**config.mk**
```make
export PLATFORM = asap7
export DESIGN_NAME = ppu_ctrl_timing
export DESIGN_NICKNAME = d
export VERILOG_FILES = /design/src/rtl/ppu_ctrl_timing.sv
export SDC_FILE = /design/constraint.sdc
export NUM_CORES = 1
export LEC_CHECK = 0
export BUFFER_PORTS_ARGS = -buffer_cell BUFx2_ASAP7_75t_R
export CELL_PAD_IN_SITES_DETAIL_PLACEMENT = 1
export CELL_PAD_IN_SITES_GLOBAL_PLACEMENT = 1
export CORE_MARGIN = 0.75
export CORE_UTILIZATION = 25
export CORNER = WC
export CTS_CLUSTER_DIAMETER = 30
export CTS_CLUSTER_SIZE = 40
export DETAILED_ROUTE_END_ITERATION = 8
export MAX_ROUTING_LAYER = M5
export PLACE_DENSITY = 0.49
export SYNTH_ARGS = -nofsm -noshare
export SYNTH_HDL_FRONTEND = slang
export SYNTH_SLANG_ARGS = --single-unit
export TNS_END_PERCENT = 100
```
**constraint.sdc**
```tcl
# times in ps, capacitances in fF
create_clock -name clk -period 537 [get_ports clk]
set_clock_uncertainty 5 [all_clocks]
set_input_delay 80.55 -clock clk [delete_from_list [all_inputs] [get_ports clk]]
set_output_delay 80.55 -clock clk [all_outputs]
set_load 1 [all_outputs]
```
**src/rtl/ppu_ctrl_timing.sv**
```systemverilog
`default_nettype none
// ============================================================================
//  Module   : ppu_ctrl_timing
//  Purpose  : PPU register file and beam timing. Implements the CPU-visible
//             registers ($0-$7): PPUCTRL, PPUMASK, PPUSTATUS, OAMADDR/OAMDATA,
//             PPUSCROLL, PPUADDR, PPUDATA. Also provides the dot/scanline beam
//             counter, the vblank flag and the NMI output.
//  Ports    : clk, reset_n          - clock, async active-low reset
//             ppu_ce                - advance the beam one dot
//             cpu_addr/data_in/wren/rden, cpu_data_out - CPU register port
//             nmi_n                 - active-low NMI (vblank & ctrl[7])
//             oam_*                 - OAM address / write port / read data
//             ppu_*                 - PPU bus (address = v, read/write pulses)
//             ctrl, mask, scroll_x, scroll_y - register contents
//             dot, scanline         - beam position
//             busy                  - PPUDATA access sequence in progress
//  Revision : 1.0  initial release
// ============================================================================
module ppu_ctrl_timing #(
   parameter int DOTS_PER_LINE   = 341,
   parameter int LINES_PER_FRAME = 262,
   parameter int VBLANK_LINE     = 241,
   parameter int PRERENDER_LINE  = 261,
   parameter int ADDR_W          = 14
) (
   input  logic              clk,
   input  logic              reset_n,
   input  logic              ppu_ce,
   input  logic [2:0]        cpu_addr,
   input  logic [7:0]        cpu_data_in,
   input  logic              cpu_wren,
   input  logic              cpu_rden,
   output logic [7:0]        cpu_data_out,
   output logic              nmi_n,
   input  logic [7:0]        oam_rdata,
   output logic [7:0]        oam_addr,
   output logic [7:0]        oam_wdata,
   output logic              oam_we,
   input  logic [7:0]        ppu_data_in,
   output logic [7:0]        ppu_data_out,
   output logic [ADDR_W-1:0] ppu_addr,
   output logic              ppu_write,
   output logic              ppu_read,
   output logic [7:0]        ctrl,
   output logic [7:0]        mask,
   output logic [7:0]        scroll_x,
   output logic [7:0]        scroll_y,
   output logic [8:0]        dot,
   output logic [8:0]        scanline,
   output logic              busy
);

   localparam logic [1:0] S_IDLE       = 2'd0;
   localparam logic [1:0] S_WR         = 2'd1;
   localparam logic [1:0] S_RD_ISSUE   = 2'd2;
   localparam logic [1:0] S_RD_CAPTURE = 2'd3;

   logic [1:0]        r_state;
   logic [8:0]        r_dot;
   logic [8:0]        r_scanline;
   logic              r_vblank;
   logic              r_supp;
   logic [7:0]        r_ctrl;
   logic [7:0]        r_mask;
   logic [7:0]        r_scroll_x;
   logic [7:0]        r_scroll_y;
   logic [7:0]        r_oam_addr;
   logic [7:0]        r_oam_wdata;
   logic              r_oam_we;
   logic              r_w;
   logic [5:0]        r_t;
   logic [ADDR_W-1:0] r_v;
   logic [7:0]        r_buffer;
   logic [7:0]        r_ppu_wdata;
   logic [7:0]        r_last_write;
   logic [7:0]        r_cpu_data_out;

   logic              w_wr;
   logic              w_rd;
   logic              w_busy;
   logic              w_rd_ok;
   logic              w_rd_status;
   logic              w_at_vbl;
   logic              w_at_pre;
   logic              w_dot_last;
   logic              w_line_last;
   logic [ADDR_W-1:0] w_inc;

   // A simultaneous write wins; the read is simply ignored.
   assign w_wr        = cpu_wren;
   assign w_rd        = cpu_rden & ~cpu_wren;
   assign w_busy      = (r_state != S_IDLE);
   // A $7 read while a PPUDATA sequence is running is dropped entirely.
   assign w_rd_ok     = w_rd & ~((cpu_addr == 3'd7) & w_busy);
   assign w_rd_status = w_rd & (cpu_addr == 3'd2);
   // Flag events are decoded from the current beam position at the ppu_ce edge.
   assign w_at_vbl    = (r_scanline == 9'(VBLANK_LINE))    && (r_dot == 9'd1);
   assign w_at_pre    = (r_scanline == 9'(PRERENDER_LINE)) && (r_dot == 9'd1);
   assign w_dot_last  = (r_dot == 9'(DOTS_PER_LINE - 1));
   assign w_line_last = (r_scanline == 9'(LINES_PER_FRAME - 1));
   assign w_inc       = r_ctrl[2] ? ADDR_W'(32) : ADDR_W'(1);

   always_ff @(posedge clk or negedge reset_n) begin
      if (!reset_n) begin
         r_state        <= S_IDLE;
         r_dot          <= '0;
         r_scanline     <= '0;
         r_vblank       <= 1'b0;
         r_supp         <= 1'b0;
         r_ctrl         <= '0;
         r_mask         <= '0;
         r_scroll_x     <= '0;
         r_scroll_y     <= '0;
         r_oam_addr     <= '0;
         r_oam_wdata    <= '0;
         r_oam_we       <= 1'b0;
         r_w            <= 1'b0;
         r_t            <= '0;
         r_v            <= '0;
         r_buffer       <= '0;
         r_ppu_wdata    <= '0;
         r_last_write   <= '0;
         r_cpu_data_out <= '0;
      end else begin
         // Beam counter
         if (ppu_ce) begin
            if (w_dot_last) begin
               r_dot      <= '0;
               r_scanline <= w_line_last ? 9'd0 : r_scanline + 9'd1;
            end else begin
               r_dot <= r_dot + 9'd1;
            end
         end

         // Vblank flag. A status read landing on the set point kills the set
         // for the whole frame; r_supp remembers that until pre-render.
         if (w_rd_status) begin
            r_vblank <= 1'b0;
         end else if (ppu_ce && w_at_vbl && !r_supp) begin
            r_vblank <= 1'b1;
         end else if (ppu_ce && w_at_pre) begin
            r_vblank <= 1'b0;
         end

         if (w_rd_status && w_at_vbl) begin
            r_supp <= 1'b1;
         end else if (ppu_ce && w_at_pre) begin
            r_supp <= 1'b0;
         end

         // OAM write pulse; the address advances once the pulse has been seen.
         r_oam_we <= w_wr && (cpu_addr == 3'd4);
         if (w_wr && (cpu_addr == 3'd4)) begin
            r_oam_wdata <= cpu_data_in;
         end
         if (w_wr && (cpu_addr == 3'd3)) begin
            r_oam_addr <= cpu_data_in;
         end else if (r_oam_we) begin
            r_oam_addr <= r_oam_addr + 8'd1;
         end

         // PPUDATA sequencer. v advances after the bus pulse so the pulse
         // cycle presents the pre-increment address.
         case (r_state)
            S_IDLE: begin
               if (w_wr && (cpu_addr == 3'd7)) begin
                  r_state <= S_WR;
               end else if (w_rd && (cpu_addr == 3'd7)) begin
                  r_state <= S_RD_ISSUE;
               end
            end
            S_WR: begin
               r_v     <= r_v + w_inc;
               r_state <= S_IDLE;
            end
            S_RD_ISSUE: begin
               r_v     <= r_v + w_inc;
               r_state <= S_RD_CAPTURE;
            end
            S_RD_CAPTURE: begin
               r_buffer <= ppu_data_in;
               r_state  <= S_IDLE;
            end
            default: r_state <= S_IDLE;
         endcase

         // CPU register writes (placed after the sequencer so a $6 load of v
         // takes precedence over a concurrent increment).
         if (w_wr) begin
            r_last_write <= cpu_data_in;
            case (cpu_addr)
               3'd0: r_ctrl <= cpu_data_in;
               3'd1: r_mask <= cpu_data_in;
               3'd5: begin
                  if (!r_w) r_scroll_x <= cpu_data_in;
                  else      r_scroll_y <= cpu_data_in;
                  r_w <= ~r_w;
               end
               3'd6: begin
                  if (!r_w) r_t <= cpu_data_in[5:0];
                  else      r_v <= ADDR_W'({r_t, cpu_data_in});
                  r_w <= ~r_w;
               end
               3'd7: begin
                  if (!w_busy) r_ppu_wdata <= cpu_data_in;
               end
               default: ;
            endcase
         end else if (w_rd_status) begin
            r_w <= 1'b0;
         end

         // CPU read data, held until the next accepted read
         if (w_rd_ok) begin
            case (cpu_addr)
               3'd2:    r_cpu_data_out <= {r_vblank, 2'b00, r_last_write[4:0]};
               3'd4:    r_cpu_data_out <= oam_rdata;
               3'd7:    r_cpu_data_out <= r_buffer;
               default: r_cpu_data_out <= r_last_write;
            endcase
         end
      end
   end

   assign cpu_data_out = r_cpu_data_out;
   assign nmi_n        = ~(r_vblank & r_ctrl[7]);
   assign oam_addr     = r_oam_addr;
   assign oam_wdata    = r_oam_wdata;
   assign oam_we       = r_oam_we;
   assign ppu_data_out = r_ppu_wdata;
   assign ppu_addr     = r_v;
   assign ppu_write    = (r_state == S_WR);
   assign ppu_read     = (r_state == S_RD_ISSUE);
   assign ctrl         = r_ctrl;
   assign mask         = r_mask;
   assign scroll_x     = r_scroll_x;
   assign scroll_y     = r_scroll_y;
   assign dot          = r_dot;
   assign scanline     = r_scanline;
   assign busy         = w_busy;

endmodule
`default_nettype wire
```
# [After elaboration in Yosys (flattened, before gate mapping)]
# Index checks and enable logic that the tools add are counted.
[op_classes] n_reduce_logical=29 n_eq_ne=16 muxes=20 n_addsub=4 bitwise_logic=10
[op_table] cell="$mux W14" n=4
[op_table] cell="$pmux W8 S3" n=1
[op_table] cell="$add A9 B1 Y9 const B" n=2
[op_table] cell="$eq A9 B9 Y1 const B" n=2
[op_table] cell="$mux W9" n=2
[op_table] cell="$mux W8" n=2
[op_table] cell="$add A14 B6 Y14" n=1
[op_table] cell="$eq A3 B3 Y1 const B" n=4
[op_table] cell="$reduce_and A3 Y1" n=4
[op_table] cell="$logic_and A1 B1 Y1" n=10
[op_table] cell="$eq A9 B1 Y1 const B" n=1
[op_table] cell="$eq A9 B8 Y1 const B" n=1
[op_table] cell="$add A8 B1 Y8 const B" n=1
[op_table] cell="$reduce_and A2 Y1" n=4
[op_table] cell="$reduce_bool A2 Y1" n=4
[op_table] cell="$mux W1" n=7
[op_table] cell="$eq A3 B2 Y1 const B" n=2
[op_table] cell="$mux W6" n=1
[op_table] cell="$pmux W2 S3" n=1
[op_table] cell="$reduce_or A2 Y1" n=3
[op_table] cell="$and A1 B1 Y1" n=5
[op_table] cell="$not A1 Y1" n=5
[op_table] cell="$eq A2 B2 Y1 const B" n=2
[op_table] cell="$mux W2" n=2
[op_table] cell="8 further kinds" n=8
[totals] output_inout_bits=101 ff_bits=124 elab_cells=98 inputBits=32

# [Depth between registers and ports, before layout]
# Gate-level depths: netlist (run 1).
[logic_depth] ltp_word=6 ltp_mapped=7

# [Least setup slack after synthesis (run 1)]
# Ideal clock, no wire load.
[synth_path] path_kind="register to register" from="register r_v[0], in the netlist ppu_addr[0]" to="register r_v[12], in the netlist ppu_addr[12]" setup_ps=34.8 path_buffers=0 path_stages_with_launch=7 path_slack_ps=90.9 required_time_ps=497.2 arrival_time_ps=406.3 path_cell_list="DFFASRHQNx1 > INVx1 > AND5x1 > FAx1 > OR5x1 > XNOR2x2 > AO21x1"
[synth_via] elab_chain_cells=5
[synth_rtl] element="start: declaration" line="72" text="logic [ADDR_W-1:0] r_v;"
[synth_rtl] element="start signal: assignment" line="173" text="r_v <= r_v + w_inc;"
[synth_rtl] element="start signal: assignment" line="177" text="r_v <= r_v + w_inc;"
[synth_rtl] element="start signal: assignment" line="201" text="else r_v <= ADDR_W'({r_t, cpu_data_in});"
[synth_rtl] element="$add A14 B6 Y14 *" line="173, 177"
[synth_rtl] element="$mux W14 *"
[synth_rtl] element="$mux W14" line="200" text="if (!r_w) r_t <= cpu_data_in[5:0];"
[synth_rtl] element="$mux W14" line="191" text="case (cpu_addr)"
[synth_rtl] element="$mux W14 *" line="189" text="if (w_wr) begin"
# Mark *: on every way between the ends. The rest lies on a longest branch, timed or not.
# A chain may end at the register's enable or synchronous reset.

# [Worst setup path after layout (run 1)]
# Same ends and word-level chain as after synthesis.

==> results.toml, run 1 <==
[drt]
drt-total-wl_um = 2480
final_antenna_net_count = 0
num_vias = 6847
drtIter0Drc = 107
via_per_inst = 6.287
drc = 0
first_pass_iters = 3
wl_per_cell_um = 2.277

[pwr]
ir_worst_vdd_mv = 1.732
finalPower_mw = 0.9053
p_clk_frac = 0.257
leakage_nw = 1087
cellInternalPower_mw = 0.6044
swShare = 0.3312
p_seq_frac = 0.391
comb_power_share = 0.351
powerDensity_mw_per_mm2 = 7606
power.switching_mw = 0.2998

[clocking]
cts_root_buf = "BUFx4"
clock-sinks = 124
clk_pin_slew_ps = 23
clkLatencyLatePin_ps = 125
cts_tree = "done"
cts_buffer_depth = 2
cts_setup_buffers = 0
cts_max_level = 4
cts_buffers = 17

[synthesis]
synth_compound_area_frac = 0.1735
synth_cells = 665
ys_ff_latch = 124
synth.avg_cell_area_um2 = 0.1433
async_flop_share = 1.000
syn_area_um2 = 95.30
synth.distinct_cells = 36
synth-simple-area-share = 0.1986
synth_xor_xnor_area_share = 0.04054
synth_comb_area_leader = "simple AND/OR/NAND/NOR gates"
yosysSeqAreaShare = 0.4933
yosys_warnings = 1
synth_ff_type = "DFFASRHQNx1"
synthAdderAreaFrac = 0.002142

[setup_path]
end_kind = "flip-flop"
reg2reg_to = "ppu_addr[12]$_DFF_PN0_"
crit_chain = "INVx1 > AND5x1 > FAx1 > OR5x1 > XNOR2x2 > AO21x1"
cpLargestDelayFamily = "simple AND/OR/NAND/NOR gates"
critPathMaxFanout = 7
critical_path_class = "reg -> reg"
cp_data_arrival_time_ps = 556
worstRegToRegCells = 6
timing.rr.start = "ppu_addr[0]$_DFF_PN0_"
slowest_delay_ps = 128
reg2reg_slack_ps = 66
cp_slowest_cell = "DFFASRHQNx1"
required_ps = 622
setup.worst_path.start_class = "flip-flop"
path_buf_inv = 1
cp.depth = 6

[die]
initial_utilization = 0.2515
rows = 72
core-area_um2 = 379.0
dieArea_um2 = 442.0
die-height_um = 21.02
fp.dieW_um = 21.02
io_pins = 133

[placed_design]
place_congestion = 0.5716
io_buffers = 132
hpwl_um = 1760
pre_cts_ws_ps = 54.93

[sta]
tns_ps = 0
fin_worst_hold_slack_ps = 9.277
timing.final.crit_share = 0.8762
rsz0062_at_grt = "false"
setup_violations = 0
timing.fmax_mhz = 2125
finalCriticalPeriod_ps = 470.5
relSlewSlack = 0.2677
finalHoldViolations = 0
finalMaxSlewViolations = 0
worstMarginPinSlew_ps = 234.3
setup_slack_ps = 66.50

[job]
max_cap_viol_count = 0

[grt]
grt_max_degree = 60
gr-total-overflow = 0
grt_pass1_vias = 6415
grt.total_usage = 0.09004
grt_pass1_wl_um = 3683

[layout]
syn2layout_area_growth_pct = 24.91
nFillCells = 2176
diodes = 0
nets = 965
drive_gt1_frac = 0.3323

[worst_hold_path]
hold_depth = 3
min_from = "ppu_data_in[0]"
hold_end = "r_buffer[0]$_DFFE_PN0P_"
hold_class = "in -> reg"

[run_status]
status = "complete, no violations"
-- cell families (layout without fill, tap and decap cells) --
logic type	Yosys count	in the layout
AOI/OAI and AO/OA	149	149
xor gates and xnor gates	24	24
adders and majority gates	1	1
buffers and inverters	163	320
DFF	124	124
other	1	124
and+or+nand+nor	203	203
-- metrics by stage --
stage	util	std cells	cell area, um2
2_1_floorplan	-	788	100.7
3_3_place_gp	0.2974	1042	112.7
3_5_place_dp	0.2974	1042	112.7
4_1_cts	0.3129	1083	118.6
5_1_grt	0.3141	1089	119.0
6_report	0.3141	1089	119.0
-- worst max path at each step --
stage	startpoint	to	slack, ps
6_report	ppu_addr[0]$_DFF_PN0_	ppu_addr[12]$_DFF_PN0_	66
5_1_grt	ppu_addr[0]$_DFF_PN0_	ppu_addr[12]$_DFF_PN0_	57
4_1_cts	ppu_addr[0]$_DFF_PN0_	ppu_addr[12]$_DFF_PN0_	70
3_5_place_dp	cpu_addr[0]	cpu_data_out[2]$_DFFE_PN0P_	55
3_3_place_gp	cpu_addr[0]	cpu_data_out[3]$_DFFE_PN0P_	58
2_1_floorplan	ppu_addr[0]$_DFF_PN0_	ppu_addr[12]$_DFF_PN0_	91
-- power groups by stage --
stage	Combinational (mW)	Clock, mW	Sequential (mW)
after floorplan	0.236	0	0.344
after global placement	0.319	0	0.359
after detailed placement	0.320	0	0.358
after CTS	0.323	0.239	0.355
after global routing	0.340	0.247	0.361
final	0.318	0.233	0.354
-- flip-flops by register name, summed over array words and instances (netlist names) --
register and flops:
scanline 9, r_state 2, scroll_x 8, dot 9, cpu_data_out 8, mask 8
oam_addr 8, r_buffer 8, r_vblank 1, oam_wdata 8, oam_we 1, r_w 1
r_t 6, r_supp 1, ppu_data_out 8, ppu_addr 14, r_last_write 8, ctrl 8
scroll_y 8
-- repair_timing --
action / 4_1_cts / 5_1_grt
hold buffers: 9 / 6
gates resized for setup: 0 / 0
endpoints found under the hold margin: 64 / 6
-- layout by cell type (no fill, tap or decap), types with 6 or more instances in the layout --
cell type	n
BUFx2	161
OAI21x1	10
AND2x2	25
XNOR2x2	21
INVx1	119
INVx3	6
OR5x1	12
TIEHIx1	124
AND5x1	9
OR2x2	9
AND3x1	18
NOR2x1	47
NAND2x1	38
AOI211x1	10
OR3x1	18
DFFASRHQNx1	124
OA21x2	39
AO31x2	6
OR4x1	16
BUFx10	19
AO21x1	67
AND4x1	7
-- per-layer routing --
metal,track usage,vias up,routed length (um)
M2,0.1659,3889,1109
M6,-,0,0
M1,-,2588,-
M3,0.1313,287,1151
M7,-,-,0
M4,0.02281,83,153
M5,0.01972,0,66
-- Yosys cell counts, types with 10 or more instances --
cell / instances / share of area
OAI21x1: 10 / 0.012
DFFASRHQNx1: 124 / 0.49
AOI211x1: 10 / 0.018
AND3x1: 18 / 0.017
OR4x1: 16 / 0.017
AO21x1: 67 / 0.062
NOR2x1: 47 / 0.043
OA21x2: 39 / 0.042
INVx1: 119 / 0.055
BUFx2: 29 / 0.022
OR5x1: 12 / 0.015
NAND2x1: 38 / 0.035
XNOR2x2: 21 / 0.035
OR3x1: 18 / 0.017
AND2x2: 25 / 0.023
-- final cells by class --
type,count,area [um2],area share
Sequential cell,124,47.01,0.3949
Multi-Input combinational cell,377,39.53,0.3321
Timing Repair Buffer,166,12.28,0.1031
Tie cell,124,5.424,0.04557
Inverter,122,5.380,0.04520
Clock buffer,24,4.578,0.03846
Tap cell,144,4.199,0.03528
Clock inverter,8,0.6415,0.005390
-- worst min-delay path, stage by stage --
cell,delay [ps]
BUFx2,23
BUFx2,27
AO21x1,30
Note: power is estimated with default switching activity, not from simulation.
==> run 2, diff against run 1 <==
--- a/config.mk
+++ b/config.mk
@@ -15,7 +15,7 @@
 export CTS_CLUSTER_SIZE = 40
 export DETAILED_ROUTE_END_ITERATION = 8
 export MAX_ROUTING_LAYER = M5
-export PLACE_DENSITY = 0.49
+export PLACE_DENSITY_LB_ADDON = 0.05
 export SYNTH_ARGS = -nofsm -noshare
 export SYNTH_HDL_FRONTEND = slang
 export SYNTH_SLANG_ARGS = --single-unit
==> run 2 against run 1 <==
Against the previous run: wire length rose by 3.6%; sequential share of layout area barely moved; global-route usage rose by 0.41 points; critical path type is now reg -> out; largest cell class unchanged.
==> results.toml, run 2 (synthesized netlist as in run 1, its figures left out) <==
[setup_path]
required_ps = 451
timing.rr.start = "ppu_addr[0]$_DFF_PN0_"
worstRegToRegCells = 6
reg2reg_slack_ps = 81
reg2reg_to = "ppu_addr[12]$_DFF_PN0_"
critPathMaxFanout = 7
critical_path_class = "reg -> out"
cp_data_arrival_time_ps = 373
end_kind = "output port"
setup.worst_path.start_class = "flip-flop"

[grt]
grt_pass1_wl_um = 3892
grt.total_usage = 0.09417
grt_max_degree = 70
grt_pass1_vias = 6902
gr-total-overflow = 0

[sta]
finalCriticalPeriod_ps = 458.3
fin_worst_hold_slack_ps = 2.962
tns_ps = 0
worstMarginPinSlew_ps = 249.0
setup_violations = 0
finalMaxSlewViolations = 0
relSlewSlack = 0.2218
finalHoldViolations = 0
rsz0062_at_grt = "false"
timing.final.crit_share = 0.8535
timing.fmax_mhz = 2182

[pwr]
ir_worst_vdd_mv = 2.028
comb_power_share = 0.345
powerDensity_mw_per_mm2 = 7668
p_clk_frac = 0.265
power.switching_mw = 0.3004
p_seq_frac = 0.390
swShare = 0.3292
leakage_nw = 1089
cellInternalPower_mw = 0.6109

[clocking]
cts_max_level = 4
cts_hold_buf = 9
cts.repair.resized = 0
cts_tree = "done"
cts_buffers = 17
clk_pin_slew_ps = 22
cts_buffer_depth = 2
cts_setup_buffers = 0
clkLatencyLatePin_ps = 126
cts_root_buf = "BUFx4"
clock-sinks = 124

[worst_hold_path]
hold_class = "in -> async"

[layout]
final_cell_mix = "156 x BUFx2, 124 x DFFASRHQNx1, 124 x TIEHIx1"
diodes = 0
design_area_um2 = 119.0
largest_reg_flops = 14
syn2layout_area_growth_pct = 24.86
nets = 960
nFillCells = 2092
multiInputGateArea_um2 = 39.53
seqCellArea_um2 = 47.01
drive_gt1_frac = 0.3287
layout_commonest_cell = "BUFx2"

[die]
die-height_um = 21.02
io_pins = 133
fp.dieW_um = 21.02
rows = 72
initial_utilization = 0.2515
core-area_um2 = 379.0
dieArea_um2 = 442.0

[job]
max_cap_viol_count = 0

[placed_design]
io_buffers = 132
dpl_cell_area_um2 = 112.3
place_congestion = 0.5791
hpwl_um = 1847

[drt]
first_pass_iters = 4
detail_route.wirelength.m2_um = 1082
drt-total-wl_um = 2569
final_antenna_net_count = 0
route.m3.wl_um = 1250
drtIter0Drc = 122
wl_per_cell_um = 2.370
num_vias = 6935
wl_m4_um = 126
top_layer = "M5"
drc = 0
via_per_inst = 6.398

[run_status]
status = "complete, no violations"
-- run 2: cell types whose count changed in the layout (fill, tap and decap cells not counted), moves of 2 or more --
cell / delta
BUFx6f: +2
BUFx3: -3
INVx4: +2
BUFx8: +2
INVx3: -3
BUFx2: -5
-- run 2: area by class of cell --
type	instances	area share
well taps	144	0.03529
repair buffers	161	0.1010
clock inverters	7	0.004901
clock buffers	25	0.04080
multi-input cells	377	0.3322
tie cells	124	0.04558
flip-flops and latches	124	0.3951
inverters	122	0.04522
-- run 2: worst max-delay path by stage --
| stage | from | end | slack, ps | depth (start not counted) |
|---|---|---|---|---|
| finish | ctrl[2]$_DFFE_PN0P_ | ctrl[2] | 79 | 2 |
| global route | ctrl[2]$_DFFE_PN0P_ | ctrl[2] | 56 | 2 |
| CTS | ctrl[2]$_DFFE_PN0P_ | ctrl[2] | 69 | 2 |
| detailed placement | cpu_wren | mask[2]$_DFFE_PN0P_ | 55 | 5 |
| global placement | cpu_wren | mask[2]$_DFFE_PN0P_ | 69 | 5 |
| floorplan | ppu_addr[0]$_DFF_PN0_ | ppu_addr[12]$_DFF_PN0_ | 91 | 6 |
-- run 2: through the flow --
step	std cells	setup slack [ps]	power, mW	utilization
3_3_place_gp	1035	69.46	0.6758	0.2964
6_report	1084	78.66	0.9123	0.3140
5_1_grt	1084	56.05	0.9557	0.3140
2_1_floorplan	788	90.87	0.5799	-
4_1_cts	1076	68.74	0.9239	0.3124
3_5_place_dp	1035	54.66	0.6784	0.2964
-- run 2: routing by layer --
metal | GRT usage | vias to the layer above
M1 | - | 2577
M2 | 0.1614 | 3974
M3 | 0.1465 | 283
M4 | 0.01996 | 101
M5 | 0.02584 | 0
M6 | - | 0
M7 | - | -
-- run 2: power by group through the flow --
stage	logic [mW]	clock network (mW)	registers (mW)
finish	0.315	0.242	0.356
global placement	0.316	0	0.360
floorplan	0.236	0	0.344
CTS	0.320	0.247	0.357
detailed placement	0.318	0	0.360
global route	0.338	0.255	0.363
-- run 2: worst max-delay path, cell delays in order (launching register included) --
cell,delay (ps)
DFFASRHQNx1,122
INVx1,74
BUFx2,51
==> run 3, diff against run 2 <==
--- a/config.mk
+++ b/config.mk
@@ -8,9 +8,11 @@
 export BUFFER_PORTS_ARGS = -buffer_cell BUFx2_ASAP7_75t_R
 export CELL_PAD_IN_SITES_DETAIL_PLACEMENT = 1
 export CELL_PAD_IN_SITES_GLOBAL_PLACEMENT = 1
+export CORE_ASPECT_RATIO = 0.75
 export CORE_MARGIN = 0.75
-export CORE_UTILIZATION = 25
+export CORE_UTILIZATION = 45
 export CORNER = WC
+export CTS_BUF_LIST = BUFx8_ASAP7_75t_R BUFx16f_ASAP7_75t_R
 export CTS_CLUSTER_DIAMETER = 30
 export CTS_CLUSTER_SIZE = 40
 export DETAILED_ROUTE_END_ITERATION = 8
==> run 3 against run 2 <==
Against the previous run: fmax down 2.2%; setup slack worse by 10 ps; critical path depth increased by 4; final area down 0.73%; sequential share of layout area is 0.29 points higher; register-to-register slack lost 12 ps; critical endpoint is now ppu_addr[12]$_DFF_PN0_; highest routed layer unchanged.
==> results.toml, run 3 (synthesized netlist as in run 1, its figures left out) <==
[die]
dieArea_um2 = 258.1
core-area_um2 = 208.6
io_pins = 133
rows = 46
fp.dieW_um = 18.30
initial_utilization = 0.4569
die-height_um = 14.10

[clocking]
cts_root_buf = "BUFx8"
cts_tree = "done"
cts_setup_buffers = 0
cts_max_level = 4
clkLatencyLatePin_ps = 116
clk_pin_slew_ps = 19
cts_buffers = 17
clock-sinks = 124
cts.repair.resized = 0
cts_buffer_depth = 2

[placed_design]
pre_cts_ws_ps = 69.32
dp_cells = 984
dpl_cell_area_um2 = 110.8
hpwl_um = 1595
io_buffers = 132
place_congestion = 0.6218

[setup_path]
cp_data_arrival_time_ps = 541
critPathMaxFanout = 7
critical_path_class = "reg -> reg"
setup.worst_path.start_class = "flip-flop"
end_kind = "flip-flop"
required_ps = 610

[layout]
final_util = 0.5663
drive_gt1_frac = 0.3226
syn2layout_area_growth_pct = 23.94
nets = 953
final_cell_mix = "150 x BUFx2, 124 x DFFASRHQNx1, 124 x TIEHIx1"
largest_reg_flops = 14
layout_commonest_cell = "BUFx2"
design_area_um2 = 118.1
final_cells = 1025
diodes = 0

[pwr]
cellInternalPower_mw = 0.6492
comb_power_share = 0.328
p_clk_frac = 0.301
finalPower_mw = 0.9605
power.switching_mw = 0.3102
swShare = 0.3230
leakage_nw = 1109
ir_worst_vdd_mv = 2.678
p_seq_frac = 0.371
powerDensity_mw_per_mm2 = 8132

[drt]
wl_per_cell_um = 2.138
drt-total-wl_um = 2191
first_pass_iters = 4
num_vias = 6982
drc = 0
final_antenna_net_count = 0
via_per_inst = 6.812
drtIter0Drc = 137

[sta]
setup_violations = 0
tns_ps = 0
finalMaxSlewViolations = 0
rsz0062_at_grt = "false"
fin_worst_hold_slack_ps = 7.556
setup_slack_ps = 68.50
finalCriticalPeriod_ps = 468.5
timing.final.crit_share = 0.8724
relSlewSlack = 0.1270
timing.fmax_mhz = 2134
finalHoldViolations = 0
worstMarginPinSlew_ps = 279.4

[grt]
grt_pass1_vias = 6747
grt.total_usage = 0.1370
gr-total-overflow = 0
grt_max_degree = 74
grt_pass1_wl_um = 3443

[run_status]
status = "complete, no violations"

[job]
max_cap_viol_count = 0

[worst_hold_path]
hold_class = "in -> async"
-- run 3: path summary, 6_finish.rpt --
kind                       cells past startpoint                   from  slack [ps]                 endpoint
setup / recovery                               6  ppu_addr[0]$_DFF_PN0_          69   ppu_addr[12]$_DFF_PN0_
hold / removal                                 2                reset_n           8  scroll_x[6]$_DFFE_PN0P_
setup reg to reg                               6  ppu_addr[0]$_DFF_PN0_          69   ppu_addr[12]$_DFF_PN0_
hold reg to reg                                1     r_t[0]$_DFFE_PN0P_          79    ppu_addr[8]$_DFF_PN0_
max in group asynchronous                      3                reset_n         320      ctrl[7]$_DFFE_PN0P_
min in group clk                               3         ppu_data_in[3]          17  r_buffer[3]$_DFFE_PN0P_
-- run 3: final cells by class --
| class | instances | area (um2) |
|---|---|---|
| timing repair buffer | 154 | 11.40 |
| tap | 92 | 2.683 |
| clock inverter | 12 | 0.8602 |
| tie | 124 | 5.424 |
| sequential | 124 | 47.01 |
| fill | 1498 | 90.47 |
| clock buffer | 20 | 5.832 |
| multi-input combinational | 377 | 39.53 |
| inverter | 122 | 5.380 |
-- run 3: power groups by stage --
stage,Combinational (mW),Clock [mW],Sequential (mW)
2_1_floorplan,0.236,0,0.344
3_3_place_gp,0.311,0,0.357
3_5_place_dp,0.315,0,0.358
4_1_cts,0.318,0.292,0.356
5_1_grt,0.334,0.299,0.361
6_report,0.315,0.289,0.356
-- run 3: metal layers --
metal / vias up / global-route usage / wire [um]
M3: 401 / 0.2006 / 1020
M5: 0 / 0.02830 / 71
M7: - / - / 0
M1: 2563 / - / -
M4: 87 / 0.02557 / 165
M6: 0 / - / 0
M2: 3931 / 0.2622 / 934
-- run 3: repair_timing --
item | 4_1_cts | 5_1_grt
hold endpoints to repair | 9 | 0
setup endpoints to repair | 0 | 0
hold buffers | 9 | 0
-- run 3: worst max-delay path, stage by stage (launching register included) --
cell and delay [ps]:
DFFASRHQNx1 123, INVx1 34, AND5x1 70, FAx1 47
OR5x1 81, XNOR2x2 46, AO21x1 27
